`config.mk`:
```
export PLATFORM = ihp-sg13g2
export DESIGN_NAME = axis_detector_writer
export DESIGN_NICKNAME = d
export VERILOG_FILES = /design/src/rtl/axis_detector_writer.sv
export SDC_FILE = /design/constraint.sdc
export NUM_CORES = 1
export LEC_CHECK = 0
export ABC_AREA = 1
export BUFFER_PORTS_ARGS = -buffer_cell sg13g2_buf_2
export CAP_MARGIN = 40
export CORE_ASPECT_RATIO = 1.75
export CORE_MARGIN = 20
export CORE_UTILIZATION = 40
export DETAILED_ROUTE_END_ITERATION = 16
export PLACE_DENSITY = 0.65
export SYNTH_ARGS = -nofsm -noshare
export SYNTH_HDL_FRONTEND = slang
export SYNTH_SLANG_ARGS = --single-unit
```
`constraint.sdc`:
```
create_clock -name aclk -period 2.1 [get_ports aclk]
set_input_delay 0.42 -clock aclk [delete_from_list [all_inputs] [get_ports aclk]]
set_output_delay 0.42 -clock aclk [all_outputs]
set_load 0.005 [all_outputs]
```
`src/rtl/axis_detector_writer.sv`:
```
// -----------------------------------------------------------------------------
// axis_detector_writer
//
// Replays recorded detector hit events onto the detector bus. Each 128-bit
// AXI4-Stream word carries {timestamp, hit pattern}. The block holds the event
// until its free-running cycle timer reaches the timestamp. It then drives the
// hit pattern for L+1 cycles, followed by at least one all-zero cycle.
//
// Compile-time option:
//   DETECTOR_WRITER_LATE_DROP_EN
//     defined   : an event whose timestamp has already passed is dropped and
//                 counted in sts_late (saturating).
//     undefined : a late event is emitted at once, and sts_late reads 0.
//
// Ports:
//   aclk           in   system clock, rising edge
//   aresetn        in   asynchronous active-low reset
//   cfg_data       in   [7:0] pulse length minus one (L), [8] run enable
//   s_axis_tdata   in   [TIME+DATA-1:DATA] timestamp, [DATA-1:0] hit pattern
//   s_axis_tvalid  in   event valid
//   s_axis_tready  out  registered ready; depends only on state and enable
//   det_data       out  registered detector output
//   sts_time       out  current timer value (held at 0 while disabled)
//   sts_late       out  number of dropped late events
//   dbg_state      out  FSM state (0 IDLE, 1 WAIT, 2 PULSE, 3 GAP)
//
// Handshake: an event is transferred on a rising edge where s_axis_tvalid and
// s_axis_tready are both high. The source must hold tdata stable while tvalid
// is high and no transfer has happened. tready never looks at tvalid.
// -----------------------------------------------------------------------------
`timescale 1ns/1ps

module axis_detector_writer #(
    parameter int DATA_WIDTH = 64,
    parameter int TIME_WIDTH = 64
) (
    input  logic                             aclk,
    input  logic                             aresetn,
    input  logic [8:0]                       cfg_data,
    input  logic [TIME_WIDTH+DATA_WIDTH-1:0] s_axis_tdata,
    input  logic                             s_axis_tvalid,
    output logic                             s_axis_tready,
    output logic [DATA_WIDTH-1:0]            det_data,
    output logic [TIME_WIDTH-1:0]            sts_time,
    output logic [31:0]                      sts_late,
    output logic [1:0]                       dbg_state
);

    typedef enum logic [1:0] {
        S_IDLE  = 2'd0,
        S_WAIT  = 2'd1,
        S_PULSE = 2'd2,
        S_GAP   = 2'd3
    } state_t;

    localparam logic [TIME_WIDTH-1:0] TIME_ONE = {{(TIME_WIDTH-1){1'b0}}, 1'b1};

    logic                  enable;
    logic [7:0]            pulse_len;

    state_t                state_q;
    logic [TIME_WIDTH-1:0] time_q;
    logic [TIME_WIDTH-1:0] time_d;
    logic [TIME_WIDTH-1:0] ev_time_q;
    logic [DATA_WIDTH-1:0] ev_data_q;
    logic [DATA_WIDTH-1:0] det_q;
    logic [7:0]            cnt_q;
    logic                  ready_q;

    assign enable    = cfg_data[8];
    assign pulse_len = cfg_data[7:0];

    // ------------------------------------------------------------------------
    // Free-running timer: cleared while disabled, wraps naturally.
    // ------------------------------------------------------------------------
    assign time_d = enable ? (time_q + TIME_ONE) : '0;

    always_ff @(posedge aclk or negedge aresetn) begin
        if (!aresetn) begin
            time_q <= '0;
        end else begin
            time_q <= time_d;
        end
    end

    // ------------------------------------------------------------------------
    // Event FSM. Disable has priority over everything and throws away any
    // latched event.
    // ------------------------------------------------------------------------
    always_ff @(posedge aclk or negedge aresetn) begin
        if (!aresetn) begin
            state_q   <= S_IDLE;
            ev_time_q <= '0;
            ev_data_q <= '0;
            det_q     <= '0;
            cnt_q     <= '0;
            ready_q   <= 1'b0;
        end else if (!enable) begin
            state_q   <= S_IDLE;
            det_q     <= '0;
            cnt_q     <= '0;
            ready_q   <= 1'b0;
        end else begin
            case (state_q)
                S_IDLE: begin
                    ready_q <= 1'b1;
                    if (s_axis_tvalid && ready_q) begin
                        ev_time_q <= s_axis_tdata[TIME_WIDTH+DATA_WIDTH-1:DATA_WIDTH];
                        ev_data_q <= s_axis_tdata[DATA_WIDTH-1:0];
                        ready_q   <= 1'b0;
                        state_q   <= S_WAIT;
                    end
                end
                S_WAIT: begin
                    if (time_q == ev_time_q) begin
                        det_q   <= ev_data_q;
                        cnt_q   <= '0;
                        state_q <= S_PULSE;
                    end else if (time_q > ev_time_q) begin
`ifdef DETECTOR_WRITER_LATE_DROP_EN
                        // Timestamp already passed: drop it and reopen input.
                        ready_q <= 1'b1;
                        state_q <= S_IDLE;
`else
                        // Timestamp already passed: play it out right away.
                        det_q   <= ev_data_q;
                        cnt_q   <= '0;
                        state_q <= S_PULSE;
`endif
                    end
                end
                S_PULSE: begin
                    // L is read live, so a shortened L ends the pulse at once.
                    if (cnt_q >= pulse_len) begin
                        det_q   <= '0;
                        state_q <= S_GAP;
                    end else begin
                        cnt_q <= cnt_q + 8'd1;
                    end
                end
                S_GAP: begin
                    ready_q <= 1'b1;
                    state_q <= S_IDLE;
                end
                default: begin
                    state_q <= S_IDLE;
                end
            endcase
        end
    end

    // ------------------------------------------------------------------------
    // Late-event counter. It survives disable and clears only on reset.
    // ------------------------------------------------------------------------
`ifdef DETECTOR_WRITER_LATE_DROP_EN
    logic [31:0] late_q;

    always_ff @(posedge aclk or negedge aresetn) begin
        if (!aresetn) begin
            late_q <= '0;
        end else if (enable && (state_q == S_WAIT) && (time_q > ev_time_q)
                     && (late_q != 32'hFFFF_FFFF)) begin
            late_q <= late_q + 32'd1;
        end
    end

    assign sts_late = late_q;
`else
    assign sts_late = 32'd0;
`endif

    assign s_axis_tready = ready_q;
    assign det_data      = det_q;
    assign sts_time      = time_q;
    assign dbg_state     = state_q;

endmodule

```
`ihp-sg13g2_excerpts/config.mk`:
```
# From ihp-sg13g2/config.mk (excerpt)
# A value set with ?= is a default, which the design's own settings replace.
export DONT_USE_CELLS += \
sg13g2_lgcp_1 \
sg13g2_sighold \
sg13g2_slgcp_1 \
sg13g2_dfrbp_2
export MIN_ROUTING_LAYER    ?= Metal2
export MAX_ROUTING_LAYER    ?= Metal5
```
`ihp-sg13g2_excerpts/tech.lef`:
```
# From ihp-sg13g2/lef/sg13g2_tech.lef (excerpt)
LAYER Metal2
  TYPE ROUTING ;
  DIRECTION VERTICAL ;
  PITCH 0.48 ;
  WIDTH 0.20 ;
END Metal2
LAYER Metal3
  TYPE ROUTING ;
  DIRECTION HORIZONTAL ;
  PITCH 0.42 ;
  WIDTH 0.20 ;
END Metal3
LAYER Metal4
  TYPE ROUTING ;
  DIRECTION VERTICAL ;
  PITCH 0.48 ;
  WIDTH 0.20 ;
END Metal4
LAYER Metal5
  TYPE ROUTING ;
  DIRECTION HORIZONTAL ;
  PITCH 0.42 ;
  WIDTH 0.20 ;
END Metal5
# From ihp-sg13g2/lef/sg13g2_stdcell.lef (excerpt)
SITE CoreSite
  CLASS CORE ;
  SIZE 0.48 BY 3.78 ;
END CoreSite
```
`ihp-sg13g2_excerpts/setRC.tcl`:
```
# From ihp-sg13g2/setRC.tcl (excerpt)
# Resistance in kohm and capacitance in pF, per um of wire. Final timing uses extracted values instead.
set_layer_rc -layer Metal2 -resistance 2.53519E-03 -capacitance 1.69121E-04
set_layer_rc -layer Metal3 -resistance 1.54329E-03 -capacitance 1.82832E-04
set_layer_rc -layer Metal4 -resistance 6.31424E-04 -capacitance 1.66454E-04
set_layer_rc -layer Metal5 -resistance 6.84051E-04 -capacitance 8.57431E-05
set_wire_rc -signal -resistance 2.07259E-03 -capacitance 1.73072E-04
set_wire_rc -clock -resistance 2.48603E-03 -capacitance 1.44812E-04
```
`ihp-sg13g2_excerpts/cells.lib`:
```
/* Excerpt of the cell library that the flow read, with its values unchanged. Cells: for some kinds
   of gate, the type with the most instances after synthesis (run 1). Some cells of the worst setup
   path after layout (run 1) are included. Some of that path's arcs have their delay table, with
   only the index points near the path's slews and loads. The other tables are samples, cut to their
   first index points. Everything else is left out. */
/* ihp-sg13g2/lib/sg13g2_stdcell_typ_1p20V_25C.lib */
library (sg13g2_stdcell_typ_1p20V_25C) {
  delay_model : table_lookup;
  capacitive_load_unit (1,pf);
  leakage_power_unit : "1pW";
  time_unit : "1ns";
  voltage_unit : "1V";
  nom_temperature : 25;
  nom_voltage : 1.2;
  operating_conditions (sg13g2_stdcell_typ_1p20V_25C) {
    process : 1;
    temperature : 25;
    voltage : 1.2;
  }
  lu_table_template (TIMING_DELAY_7x7ds1) {
    variable_1 : input_net_transition;
    variable_2 : total_output_net_capacitance;
  }
  power_lut_template (passive_POWER_7x1ds1) {
    variable_1 : input_transition_time;
  }
  cell (sg13g2_a21oi_1) {
    area : 9.072;
    pin (Y) {
      direction : "output";
      function : "!((A1*A2)+B1)";
      timing () {
        related_pin : "A2";
        timing_sense : negative_unate;
        timing_type : combinational;
        cell_rise (TIMING_DELAY_7x7ds1) {
          index_1 ("0.0186, 0.0966, 0.174");
          index_2 ("0.001, 0.0234");
          values ( \
            "0.0549455, 0.186451", \
            "0.0831245, 0.219637", \
            "0.100136, 0.247476" \
          );
        }
      }
    }
    pin (A1) {
      direction : "input";
      capacitance : 0.00301392;
      rise_capacitance : 0.00298592;
      fall_capacitance : 0.00304192;
    }
    pin (A2) {
      direction : "input";
      capacitance : 0.00304949;
      rise_capacitance : 0.00309582;
      fall_capacitance : 0.00300316;
    }
    pin (B1) {
      direction : "input";
      capacitance : 0.00287829;
      rise_capacitance : 0.0029488;
      fall_capacitance : 0.00280779;
    }
  }
  cell (sg13g2_buf_1) {
    area : 7.2576;
    pin (X) {
      direction : "output";
      function : "A";
      timing () {
        related_pin : "A";
        timing_sense : positive_unate;
        timing_type : combinational;
        cell_rise (TIMING_DELAY_7x7ds1) {
          index_1 ("0.0186, 0.0966");
          index_2 ("0.001, 0.0234");
          values ( \
            "0.0497009, 0.115315", \
            "0.0829743, 0.149228" \
          );
        }
      }
    }
    pin (A) {
      direction : "input";
      capacitance : 0.00226339;
      rise_capacitance : 0.00229273;
      fall_capacitance : 0.00223405;
    }
  }
  cell (sg13g2_buf_2) {
    area : 9.072;
    pin (X) {
      direction : "output";
      function : "A";
      timing () {
        related_pin : "A";
        timing_sense : positive_unate;
        timing_type : combinational;
        cell_rise (TIMING_DELAY_7x7ds1) {
          index_1 ("0.0186, 0.0966, 0.174, 0.3294");
          index_2 ("0.001, 0.0468");
          values ( \
            "0.0560683, 0.126202", \
            "0.0935084, 0.164723", \
            "0.117733, 0.190429", \
            "0.152792, 0.229717" \
          );
        }
      }
    }
    pin (A) {
      direction : "input";
      capacitance : 0.00261926;
      rise_capacitance : 0.002663;
      fall_capacitance : 0.00257552;
    }
  }
  cell (sg13g2_buf_8) {
    area : 23.5872;
    pin (X) {
      direction : "output";
      function : "A";
      timing () {
        related_pin : "A";
        timing_sense : positive_unate;
        timing_type : combinational;
        cell_rise (TIMING_DELAY_7x7ds1) {
          index_1 ("0.0186, 0.0966, 0.174");
          index_2 ("0.001, 0.1872, 0.312");
          values ( \
            "0.0558704, 0.128711, 0.172578", \
            "0.0936785, 0.167695, 0.211413", \
            "0.118276, 0.194256, 0.23788" \
          );
        }
      }
    }
    pin (A) {
      direction : "input";
      capacitance : 0.00856578;
      rise_capacitance : 0.00870885;
      fall_capacitance : 0.00842272;
    }
  }
  cell (sg13g2_dfrbpq_1) {
    area : 48.9888;
    cell_leakage_power : 510.516;
    pin (Q) {
      direction : "output";
      function : "IQ";
    }
    pin (CLK) {
      direction : "input";
      capacitance : 0.00276968;
      rise_capacitance : 0.00296935;
      fall_capacitance : 0.00253673;
      internal_power () {
        rise_power (passive_POWER_7x1ds1) {
          index_1 ("0.0186, 0.0966, 0.174");
          values ( \
            "0.0110468, 0.0106605, 0.0106869" \
          );
        }
      }
    }
    pin (D) {
      direction : "input";
      capacitance : 0.00141962;
      rise_capacitance : 0.00140953;
      fall_capacitance : 0.00142972;
    }
    pin (RESET_B) {
      direction : "input";
      capacitance : 0.00508666;
      rise_capacitance : 0.00509659;
      fall_capacitance : 0.00507838;
    }
    ff (IQ,IQN) {
      clear : "RESET_B'";
      clocked_on : "CLK";
      next_state : "D";
    }
  }
  cell (sg13g2_dfrbpq_2) {
    area : 50.8032;
    pin (Q) {
      direction : "output";
      function : "IQ";
      timing () {
        related_pin : "CLK";
        timing_sense : non_unate;
        timing_type : rising_edge;
        cell_rise (TIMING_DELAY_7x7ds1) {
          index_1 ("0.0186, 0.0966");
          index_2 ("0.001, 0.0468");
          values ( \
            "0.167479, 0.239245", \
            "0.205028, 0.276785" \
          );
        }
      }
    }
    pin (CLK) {
      direction : "input";
      capacitance : 0.00277906;
      rise_capacitance : 0.00297907;
      fall_capacitance : 0.00254571;
    }
    pin (D) {
      direction : "input";
      capacitance : 0.00142328;
      rise_capacitance : 0.00141333;
      fall_capacitance : 0.00143324;
    }
    pin (RESET_B) {
      direction : "input";
      capacitance : 0.00513072;
      rise_capacitance : 0.00514108;
      fall_capacitance : 0.00512209;
    }
    ff (IQ,IQN) {
      clear : "RESET_B'";
      clocked_on : "CLK";
      next_state : "D";
    }
  }
  cell (sg13g2_inv_1) {
    area : 5.4432;
    cell_leakage_power : 63.0032;
    pin (Y) {
      direction : "output";
      function : "!(A)";
    }
    pin (A) {
      direction : "input";
      capacitance : 0.00286745;
      rise_capacitance : 0.0029192;
      fall_capacitance : 0.00281571;
    }
  }
  cell (sg13g2_nand2_1) {
    area : 7.2576;
    cell_leakage_power : 81.2456;
    pin (Y) {
      direction : "output";
      function : "!(A*B)";
    }
    pin (A) {
      direction : "input";
      capacitance : 0.00288593;
      rise_capacitance : 0.00292764;
      fall_capacitance : 0.00284422;
    }
    pin (B) {
      direction : "input";
      capacitance : 0.00297812;
      rise_capacitance : 0.00309603;
      fall_capacitance : 0.0028602;
    }
  }
  cell (sg13g2_nand2_2) {
    area : 10.8864;
    pin (Y) {
      direction : "output";
      function : "!(A*B)";
      timing () {
        related_pin : "B";
        timing_sense : negative_unate;
        timing_type : combinational;
        cell_fall (TIMING_DELAY_7x7ds1) {
          index_1 ("0.0186, 0.0966");
          index_2 ("0.001, 0.0468");
          values ( \
            "0.0335398, 0.133185", \
            "0.0573555, 0.170153" \
          );
        }
      }
    }
    pin (A) {
      direction : "input";
      capacitance : 0.00559162;
      rise_capacitance : 0.00568422;
      fall_capacitance : 0.00549903;
    }
    pin (B) {
      direction : "input";
      capacitance : 0.00571313;
      rise_capacitance : 0.00595231;
      fall_capacitance : 0.00547395;
    }
  }
  cell (sg13g2_nor2_1) {
    area : 7.2576;
    cell_leakage_power : 82.9235;
    pin (Y) {
      direction : "output";
      function : "!(A+B)";
    }
    pin (A) {
      direction : "input";
      capacitance : 0.00304068;
      rise_capacitance : 0.00301218;
      fall_capacitance : 0.00306918;
    }
    pin (B) {
      direction : "input";
      capacitance : 0.00291906;
      rise_capacitance : 0.00299277;
      fall_capacitance : 0.00284534;
    }
  }
  cell (sg13g2_nor3_2) {
    area : 16.3296;
    pin (Y) {
      direction : "output";
      function : "!(A+B+C)";
      timing () {
        related_pin : "B";
        timing_sense : negative_unate;
        timing_type : combinational;
        cell_rise (TIMING_DELAY_7x7ds1) {
          index_1 ("0.0966, 0.174");
          index_2 ("0.001, 0.0468");
          values ( \
            "0.0892436, 0.298488", \
            "0.103805, 0.324675" \
          );
        }
      }
    }
    pin (A) {
      direction : "input";
      capacitance : 0.00575969;
      rise_capacitance : 0.00569391;
      fall_capacitance : 0.00582547;
    }
    pin (B) {
      direction : "input";
      capacitance : 0.0057518;
      rise_capacitance : 0.00575015;
      fall_capacitance : 0.00575344;
    }
    pin (C) {
      direction : "input";
      capacitance : 0.00557185;
      rise_capacitance : 0.00574315;
      fall_capacitance : 0.00540054;
    }
  }
}
```
; ---- Cells and area after synthesis (run 1), for the excerpt's cell types
[synth_cell_usage]
columns = lib_cell, count, area_um2
row1 = dfrbpq_1, 267, 13080.0
row2 = nand2_1, 220, 1596.7
row3 = nor2_1, 164, 1190.2
row4 = inv_1, 161, 876.4
row5 = a21oi_1, 93, 843.7
row6 = buf_1, 88, 638.7
row7 = nor3_2, 7, 114.3
row8 = nand2_2, 1, 10.9
row9 = types not in the excerpt (21), 392, 4442.1
row10 = all cells, 1393, 22792.9

; ---- Slew, load and delay along the final worst setup path (run 1)
; Loads are pin plus wire capacitance. Wire resistance can move a delay away from a plain table lookup.
[layout_launch]
kind = flip-flop to flip-flop
launch_clock_arrival_ns = 0.2662
[layout_arcs]
columns = lib_cell, arc, edges, wire_delay_in_ns, input_slew_ns, load_cap_pF, cell_delay_ns
row1 = dfrbpq_2, CLK -> Q, rise -> rise, 0.0000, 0.0239, 0.0111, 0.1858
row2 = nand2_2, B -> Y, rise -> fall, 0.0000, 0.0366, 0.0125, 0.0647
row3 = nor3_2, C -> Y, fall -> rise, 0.0002, 0.0496, 0.0070, 0.0829
row4 = nand4_1, A -> Y, rise -> fall, 0.0001, 0.0821, 0.0088, 0.1432
row5 = nor3_2, B -> Y, fall -> rise, 0.0000, 0.1390, 0.0075, 0.1277
row6 = nand4_1, A -> Y, rise -> fall, 0.0001, 0.0928, 0.0032, 0.1000
row7 = buf_2, A -> X, fall -> fall, 0.0000, 0.0837, 0.0102, 0.1039
row8 = nor3_2, C -> Y, fall -> rise, 0.0001, 0.0301, 0.0065, 0.0748
row9 = nand4_1, A -> Y, rise -> fall, 0.0000, 0.0804, 0.0090, 0.1442
row10 = nor3_2, C -> Y, fall -> rise, 0.0001, 0.1386, 0.0122, 0.1316
row11 = buf_8, A -> X, rise -> rise, 0.0002, 0.1230, 0.0243, 0.1113
row12 = buf_1, A -> X, rise -> rise, 0.0008, 0.0299, 0.0048, 0.0655
row13 = nand4_1, A -> Y, rise -> fall, 0.0000, 0.0291, 0.0037, 0.0823
row14 = buf_2, A -> X, fall -> fall, 0.0000, 0.1153, 0.0162, 0.1241
row15 = nor3_2, C -> Y, fall -> rise, 0.0001, 0.0393, 0.0137, 0.1101
row16 = buf_2, A -> X, rise -> rise, 0.0002, 0.1264, 0.0101, 0.1171
row17 = nand3_1, A -> Y, rise -> fall, 0.0002, 0.0360, 0.0075, 0.0901
row18 = nand3b_1, A_N -> Y, fall -> fall, 0.0001, 0.0975, 0.0066, 0.1422
row19 = buf_1, A -> X, fall -> fall, 0.0000, 0.0954, 0.0042, 0.0929
row20 = a21oi_1, A2 -> Y, fall -> rise, 0.0000, 0.0253, 0.0055, 0.0839
[layout_path_end]
arrival_time_ns = 2.4470
required_time_ns = 2.2375
slack_ns = -0.2095

==> results.toml, run 1 <==
[synth]
avgSynthCellArea_um2 = 16.4
synth_xor_area_share_pct = 0.191
synth_compound_area_share_pct = 9.94
synth_cell_types = 29
synthMuxAreaShare_pct = 5.97
syn_inst = 1393
synth-simple-area-share_pct = 19.6
synth_comb_area_leader = "simple AND/OR/NAND/NOR gates"
ys_ff_latch = 267
syn-cell-area_um2 = 22800
seq_area_frac_synth_pct = 57.4
yosysWarnings = 1

[clock_tree]
numCtsBuffers = 43
path_clk_slew_ns = 0.02
clk_latency_ns = 0.27
h-tree-depth = 3
cts.root.buffer_cell = "buf_16"
ctsHoldBuffers = 0
cts_buffer_depth = 3
cts_tree = "done"
clock-sinks = 267

[worst_setup_path]
r2r_setup_slack_ns = -0.21
end_kind = "flip-flop"
crit_type = "flip-flop to flip-flop"
r2r_start = "sts_time[1]"
start_kind = "flip-flop"
worst-path-max-fanout = 4
ff2ff_path_depth = 19
timing.rr.end = "sts_time[52]"
crit_arrival_ns = 2.45
required_ns = 2.24

[sta]
tns_ns = -8.30
min_period_ns = 2.31
slew_headroom_pct = 78.9
finalHoldViolations = 0
rsz0062_at_grt = "true"
skew_ns = 0.00685
max_freq_mhz = 433
slew_viol_final = 0
worst_pin_slew_ns = 0.529
fin_ws_ns = -0.209
finalCritPeriodShare_pct = 110
setup_viol = 90
drv_fanout = 0

[global_routing]
track_usage_pct = 8.92
grt_pass1_vias = 11100
grt-ovfl-total = 0
grt_pass1_wl_mm = 80.0
grt_max_degree = 9
antenna_found_initial = 0

[die]
tapCellCount = 0
die_y_um = 356
dieArea_um2 = 78400
ios = 303
num_rows = 82
coreArea_um2 = 55800
chipWidth_um = 220
start_util_pct = 40.9

[power_and_ir_drop]
p_leak_nw = 1800
comb_power_share_pct = 21.1
total_power_mw = 18.5
irDropWorstVdd_mv = 24.0
power.internal_mw = 14.8
seq_power_share_pct = 51.5
power_density_nw_per_um2 = 602
p_sw_share_pct = 20.4
clkPwrFrac_pct = 27.4
p_switching_mw = 3.78

[placed_design]
post-place-ws_ns = -0.289
io_buffers = 270
gp_congestion = 0.575
hpwl_mm = 43.2

[drt]
first_iter_violations = 474
vias = 11000
drc = 0
viasPerCell = 5.74
ant_nets = 0
wirelength_mm = 55.2
wl_per_cell_um = 28.9
drtPass1Iterations = 4

[layout]
fin_nets = 2048
diodes = 0
multi_input_area_um2 = 8530
drive_above_1_share_pct = 26.8
utilization_pct = 55.2
mostFrequentLayoutCell = "buf_2"
area_delta_synth_final_pct = 35.1
seqCellArea_um2 = 13100
fillCellCount = 2967
layout_common_cells = "buf_2 (293), dfrbpq_1 (264), buf_1 (185)"

[run_status]
status = "finished, violations left"
violations = "negative setup slack"

[worst_hold_path]
min_path_type = "flip-flop to flip-flop"
hold_end = "det_data[6]"
hp-start = "det_data[6]"
hold_depth = 2

[run]
drv_cap = 0
[power groups by stage]
| stage | Combinational (mW) | Clock, mW | Sequential [mW] |
|---|---|---|---|
| 2_1_floorplan | 1.60 | 0 | 9.44 |
| 3_3_place_gp | 2.74 | 0 | 9.56 |
| 3_5_place_dp | 2.80 | 0 | 9.60 |
| 4_1_cts | 2.93 | 5.12 | 9.55 |
| 5_1_grt | 4.24 | 5.29 | 9.67 |
| 6_report | 3.91 | 5.08 | 9.56 |
[registers in the layout (all words and copies together) (netlist names)]
name           count
sts_time          64
cnt_q              8
det_data          64
s_axis_tready      1
ev_time_q         64
ev_data_q         64
dbg_state          2
[synthesized netlist by cell type]
master / count / area, um2
nand3_1: 22 / 200
xnor2_1: 3 / 43.5
o21ai_1: 103 / 934
nand2b_1: 11 / 99.8
nor2b_1: 20 / 181
nand2_2: 1 / 10.9
buf_4: 1 / 14.5
dfrbpq_1: 267 / 13100
nor4_1: 7 / 76.2
nor3_2: 7 / 114
nand4_1: 16 / 174
a22oi_1: 37 / 401
nor2_1: 164 / 1190
buf_1: 88 / 639
a221oi_1: 5 / 72.6
nor3_1: 60 / 544
inv_2: 4 / 29.0
nand3b_1: 5 / 63.5
and3_1: 4 / 50.8
nor2_2: 6 / 65.3
and2_1: 9 / 81.6
and4_1: 1 / 14.5
tielo: 1 / 7.26
nand2b_2: 1 / 14.5
inv_1: 161 / 876
mux2_1: 75 / 1360
a21oi_1: 93 / 844
a21o_1: 1 / 12.7
nand2_1: 220 / 1600
[cell families (layout without fill, tap and decap cells)]
kind of cell | Yosys count | in the layout
AOI/OAI and AO/OA | 239 | 239
xor gates and xnor gates | 3 | 3
buffers and inverters | 254 | 743
DFF | 267 | 267
muxes | 75 | 75
other | 1 | 32
and+or+nand+nor | 554 | 554
[what timing repair did]
item	4_1_cts	5_1_grt
setup buffers	29	20
setup endpoints to repair	103	119
pin swaps	13	83
resized for setup	34	151
hold endpoints to repair	0	0
gates cloned	0	0
[per-stage QoR]
stage	area, um2	hold slack, ns	instances
after floorplan	23100	0.266	1424
after global placement	26800	0.275	1827
after detailed placement	26800	0.279	1827
after CTS	29400	0.284	1906
after global routing	30800	0.282	1913
final	30800	0.285	1913
[area by class of cell]
type	count	share of cell area, %
Sequential cell	267	42.5
Multi-Input combinational cell	871	27.7
Timing Repair Buffer	528	18.7
Clock buffer	50	7.36
Inverter	165	3.03
Tie cell	32	0.754
[worst max-delay path by stage]
stage	start	endpoint	slack [ns]	cells after the start
global placement	sts_time[1]	det_data[55]	-0.28	28
detailed placement	sts_time[1]	det_data[13]	-0.29	28
floorplan	sts_time[0]	sts_time[58]	-0.18	14
global route	sts_time[1]	sts_time[63]	-0.40	20
finish	sts_time[1]	sts_time[52]	-0.21	19
CTS	sts_time[1]	sts_time[63]	-0.21	20
[critical path, stage by stage (launching register included)]
cell,delay (ns)
dfrbpq_2,0.19
nand2_2,0.06
nor3_2,0.08
nand4_1,0.14
nor3_2,0.13
nand4_1,0.10
buf_2,0.10
nor3_2,0.07
nand4_1,0.14
nor3_2,0.13
buf_8,0.11
buf_1,0.07
nand4_1,0.08
buf_2,0.12
nor3_2,0.11
buf_2,0.12
nand3_1,0.09
nand3b_1,0.14
buf_1,0.09
a21oi_1,0.08
[per-layer routing]
layer   global-route usage, %  wire length, um
Metal3                   14.7            25400
Metal4                 0.0888             1310
Metal5                      0                0
Metal2                   21.6            28600
No activity file was read; power rests on OpenSTA's default activity.
==> run 2, diff against run 1 <==
--- a/config.mk
+++ b/config.mk
@@ -12,5 +12,5 @@
 export CORE_MARGIN = 20
-export CORE_UTILIZATION = 40
+export CORE_UTILIZATION = 41
 export DETAILED_ROUTE_END_ITERATION = 16
-export PLACE_DENSITY = 0.65
+export PLACE_DENSITY = 0.67
 export SYNTH_ARGS = -nofsm -noshare
==> constraint.sdc (replaced) <==
create_clock -name aclk -period 2.1 [get_ports aclk]
set_input_delay 0 -clock aclk [delete_from_list [all_inputs] [get_ports aclk]]
set_output_delay 0 -clock aclk [all_outputs]
set_load 0.005 [all_outputs]
==> run 2 against run 1 <==
The flow still finishes with violations (negative setup slack); global-route usage increased by 0.87 points; non-clock buffer count rose by 117; cell count increased by 6.1%; sequential share of layout area shrank 2.5 points; via count increased by 8.4%; wire length grew 13%; sequential power up 0.6%; utilization increased by 4.9 points; clock power about the same; flip-flop and latch count stayed put; clock skew increased by 0.0021 ns; critical path type unchanged; fmax fell by 2.8%.
==> results.toml, run 2 (synthesis results as in run 1) <==
[run_status]
status = "finished, violations left"
violations = "negative setup slack"

[layout]
diodes = 0
fillCellCount = 2630
seqCellArea_um2 = 13100
layout_common_cells = "buf_2 (291), dfrbpq_1 (264), buf_1 (173)"
mostFrequentLayoutCell = "buf_2"
multi_input_area_um2 = 8480
drive_above_1_share_pct = 24.8
design_area_um2 = 32800
fin_nets = 2165
utilization_pct = 60.1
area_delta_synth_final_pct = 43.7

[placed_design]
gp_congestion = 0.577
dpl-instance-area_um2 = 26500
io_buffers = 270
hpwl_mm = 43.0

[power_and_ir_drop]
p_sw_share_pct = 21.3
power_density_nw_per_um2 = 578
comb_power_share_pct = 22.2
seq_power_share_pct = 50.8
power.internal_mw = 14.9
irDropWorstVdd_mv = 8.43
clkPwrFrac_pct = 27.0
p_switching_mw = 4.04
p_leak_nw = 1670

[die]
tapCellCount = 0
chipWidth_um = 218
start_util_pct = 41.8
num_rows = 81
ios = 303
die_y_um = 352
coreArea_um2 = 54500
dieArea_um2 = 76800

[run]
drv_cap = 0

[drt]
ant_nets = 0
wl_metal3_mm = 26.2
first_iter_violations = 650
wirelength_mm = 62.4
viasPerCell = 5.87
drc = 0
wl_metal2_mm = 34.1
vias = 11900
drtPass1Iterations = 4
wl_metal4_mm = 2.05
wl_per_cell_um = 30.7

[worst_setup_path]
end_kind = "flip-flop"
start_kind = "flip-flop"
cp_common_cell = "nand2_2"
ff2ff_path_depth = 30
r2r_start = "sts_time[1]"
cp_slowest_cell = "dfrbpq_2"
required_ns = 2.21
worst-path-max-fanout = 8
r2r_setup_slack_ns = -0.28
crit_type = "flip-flop to flip-flop"
crit_arrival_ns = 2.49
path_buf_inv = 7
crit_family = "simple AND/OR/NAND/NOR gates"
crit_path_max_incr_delay_ns = 0.20
timing.rr.end = "det_data[44]"

[sta]
setup_viol = 93
min_period_ns = 2.38
worst_pin_slew_ns = 0.371
max_freq_mhz = 421
skew_ns = 0.00896
drv_fanout = 0
fin_ws_ns = -0.277
finalHoldViolations = 0
slew_headroom_pct = 85.2
finalCritPeriodShare_pct = 113
slew_viol_final = 0
rsz0062_at_grt = "true"

[global_routing]
grt_max_degree = 9
track_usage_pct = 9.79
antenna_found_initial = 0
grt-ovfl-total = 0
grt_pass1_vias = 11700
grt_pass1_wl_mm = 86.6

[clock_tree]
clk_latency_ns = 0.27
h-tree-depth = 3
clock-sinks = 267
cts_buffer_depth = 3
numCtsBuffers = 43
path_clk_slew_ns = 0.03
cts_tree = "done"
cts.root.buffer_cell = "buf_16"

[worst_hold_path]
min_path_type = "input port to async pin"
-- run 2: cell count changes in the layout (fill, tap and decap cells not counted), sizes merged --
cell and delta:
dlygate4sd3 +129, buf -12
-- run 2: worst max-delay path by stage --
stage                startpoint           end  slack [ns]  cells after the start
floorplan           sts_time[0]  sts_time[58]       -0.18                     14
global placement    sts_time[1]  sts_time[55]       -0.22                     17
detailed placement  sts_time[2]  det_data[28]       -0.33                     29
CTS                 sts_time[1]  sts_time[63]       -0.23                     18
global route        sts_time[1]  det_data[44]       -0.56                     30
finish              sts_time[1]  det_data[44]       -0.28                     30
-- run 2: layout make-up --
type	instances	area share, %
sequential	267	39.9
multi-input combinational	871	25.9
timing repair buffer	645	23.7
clock buffer	50	6.92
inverter	165	2.85
tie	32	0.709
-- run 2: stage by stage --
step	hold WS [ns]	power (mW)	cells	setup WS [ns]	setup TNS, ns
final	0.0294	18.9	2030	-0.277	-14.27
after CTS	0.000687	17.9	2012	-0.228	-14.19
after floorplan	0.0970	11.0	1424	-0.179	-1.87
after global routing	0.0147	19.6	2030	-0.556	-38.13
after detailed placement	0.180	12.4	1791	-0.333	-16.48
after global placement	0.176	12.2	1790	-0.224	-13.77
-- run 2: worst register-to-register path: cells and delay by family (launching register included) --
kind,cells,stage delay [ns]
flip-flops,1,0.20
AND/OR/NAND/NOR,21,1.21
AO/OA/AOI/OAI,2,0.24
buffers and inverters,7,0.54
-- run 2: routing by layer --
| layer | track usage, % | share of wire, % |
|---|---|---|
| Metal2 | 25.5 | 55 |
| Metal3 | 14.8 | 42 |
| Metal5 | 0 | 0 |
| Metal4 | 0.0863 | 3.3 |
-- run 2: timing repair --
action,4_1_cts,5_1_grt
resized for setup,52,134
setup buffers,44,29
hold endpoints to repair,133,0
endpoints found under the setup margin,108,117
hold buffers,129,0
pin swaps,13,65
-- run 2: power by group through the flow --
| stage | logic, mW | clock network [mW] | registers [mW] |
|---|---|---|---|
| after floorplan | 1.60 | 0 | 9.44 |
| after global routing | 4.53 | 5.32 | 9.71 |
| after detailed placement | 2.77 | 0 | 9.59 |
| after CTS | 3.22 | 5.09 | 9.54 |
| after global placement | 2.70 | 0 | 9.55 |
| final | 4.20 | 5.11 | 9.62 |
==> run 3, diff against run 2 <==
ABC_AREA = unset   (was 1)
PLACE_DENSITY = 0.66   (was 0.67)
==> run 3 against run 2 <==
The run now ends clean; critical path depth shrank 15; clock power down 1%; synthesized cell count down 2.7%; critical path type unchanged; highest routed layer unchanged.
==> results.toml, run 3 <==
[drt]
vias = 11000
wirelength_mm = 55.6
drc = 0
wl_per_cell_um = 28.8
ant_nets = 0
first_iter_violations = 478
drtPass1Iterations = 4
viasPerCell = 5.70

[worst_setup_path]
worstPathCellList = "inv_2 -> buf_2 -> o21ai_1 -> a221oi_1 -> o21ai_1 -> a221oi_1 -> o21ai_1 -> buf_2 -> a221oi_1 -> buf_2 -> nand2b_1 -> buf_8 -> buf_16 -> buf_8 -> o21ai_1"
crit_family = "compound AO/OA/AOI/OAI gates"
startpoint = "sts_time[17]"
cp_common_cell = "o21ai_1"
crit_arrival_ns = 2.19
r2r_start = "sts_time[17]"
cp_slowest_cell = "a221oi_1"
worst-path-max-fanout = 7
path_buf_inv = 7
crit_path_max_incr_delay_ns = 0.27
crit_type = "flip-flop to flip-flop"
start_kind = "flip-flop"
required_ns = 2.24
end_kind = "flip-flop"

[power_and_ir_drop]
clkPwrFrac_pct = 31.3
power.internal_mw = 13.1
irDropWorstVdd_mv = 10.7
p_sw_share_pct = 18.6
p_leak_nw = 1770
comb_power_share_pct = 13.3
seq_power_share_pct = 55.4
p_switching_mw = 3.01
power_density_nw_per_um2 = 510

[layout]
utilization_pct = 56.8
fin_nets = 2063
stdcell_count = 1928
diodes = 0
mostFrequentLayoutCell = "buf_2"
drive_above_1_share_pct = 20.6
area_delta_synth_final_pct = 35.9
fillCellCount = 2852
design_area_um2 = 31700
seqCellArea_um2 = 13100
layout_common_cells = "buf_2 (292), dfrbpq_1 (265), o21ai_1 (245)"
multi_input_area_um2 = 8700

[placed_design]
dp.cells = 1738
hpwl_mm = 43.4
gp_congestion = 0.579
dpl-instance-area_um2 = 26800
io_buffers = 270

[global_routing]
grt_max_degree = 9
track_usage_pct = 9.13
antenna_found_initial = 0
grt_pass1_wl_mm = 82.2
grt_pass1_vias = 11300
grt-ovfl-total = 0

[sta]
slew_viol_final = 0
holdWs_ns = 0.101
drv_fanout = 0
min_period_ns = 2.05
rsz0062_at_grt = "true"
slew_headroom_pct = 88.1
finalHoldViolations = 0
worst_pin_slew_ns = 0.299
max_freq_mhz = 489
skew_ns = 0.00899
finalCritPeriodShare_pct = 97.4
setup_viol = 0

[synth]
synth.most_common_cell = "dfrbpq_1"
syn_inst = 1355
avgSynthCellArea_um2 = 17.2
yosysWarnings = 1
ys_top_cells_by_area = "dfrbpq_1 (56%), o21ai_1 (9.5%), nand2_1 (3.9%)"
ys_ff_latch = 267
synth_area_leader_cell = "dfrbpq_1"
seq_area_frac_synth_pct = 56.1
synth-main-ff-cell = "dfrbpq_1"
syn-cell-area_um2 = 23300
synth_top_area_share_pct = 56.1
synth_cell_types = 32
ys_top_cells_by_count = "dfrbpq_1 (267), o21ai_1 (245), nand2_1 (126)"

[run]
drv_cap = 0

[die]
die_y_um = 355
tapCellCount = 0
start_util_pct = 41.8
ios = 303
dieArea_um2 = 78300
chipWidth_um = 220
num_rows = 82
coreArea_um2 = 55800

[clock_tree]
cts_tree = "done"
path_clk_slew_ns = 0.02
cts.root.buffer_cell = "buf_16"
clock-sinks = 267
cts_buffer_depth = 3
clk_latency_ns = 0.27
numCtsBuffers = 43
h-tree-depth = 3

[worst_hold_path]
min_path_type = "input port to async pin"

[run_status]
status = "completed"
-- run 3: logic make-up after synthesis --
group | share of synthesized area (%)
simple gates | 17.0
compound gates | 11.4
flops | 56.1
buf+inv | 6.87
xor+xnor | 4.92
mux | 3.74
other cells | 0.0311
-- run 3: final timing paths --
check | to | slack (ns) | cells after the start
worst max-delay path | det_data[40] | 0.05 | 15
worst min-delay path | ev_data_q[31] | 0.10 | 2
worst max register to register | det_data[40] | 0.05 | 15
worst min register to register | det_data[52] | 0.29 | 2
max in group asynchronous | sts_time[16] | 1.33 | 4
min in group aclk | dbg_state[0] | 0.15 | 4
-- run 3: through the flow --
step	setup WS [ns]	power, mW	TNS, ns
after floorplan	0.195	10.1	0
after global placement	-0.0852	10.9	-1.89
after detailed placement	-0.0919	10.9	-2.75
after CTS	0.00890	16.2	0
after global routing	-0.103	16.7	-4.78
final	0.0545	16.2	0
-- run 3: cell type report --
cell class	count	share of cell area [%]
clock buffers	50	7.16
inverters	107	1.84
multi-input cells	855	27.5
flip-flops and latches	267	41.3
tie cells	32	0.733
repair buffers	617	21.5
-- run 3: timing repair --
item                       in CTS  in global routing
setup endpoints to repair      71                 95
gates resized for setup         8                 43
pin swaps                       9                 20
hold endpoints to repair      133                  0
hold buffers                  130                  0
setup buffers                   2                  8
-- run 3: layer usage --
layer | global-route usage [%] | routed length (um) | part of all wire [%] | vias to the layer above
Metal1 | - | - | - | 5815
Metal2 | 23.2 | 30100 | 54 | 5025
Metal3 | 14.2 | 24500 | 44 | 148
Metal4 | 0 | 927 | 1.7 | 0
Metal5 | 0 | 0 | 0 | -
-- run 3: power by group through the flow --
stage / registers [mW] / clock network (mW) / logic (mW)
3_5_place_dp: 9.02 / 0 / 1.91
2_1_floorplan: 8.88 / 0 / 1.27
5_1_grt: 9.05 / 5.28 / 2.38
6_report: 8.95 / 5.05 / 2.15
4_1_cts: 8.96 / 5.09 / 2.09
3_3_place_gp: 8.99 / 0 / 1.88
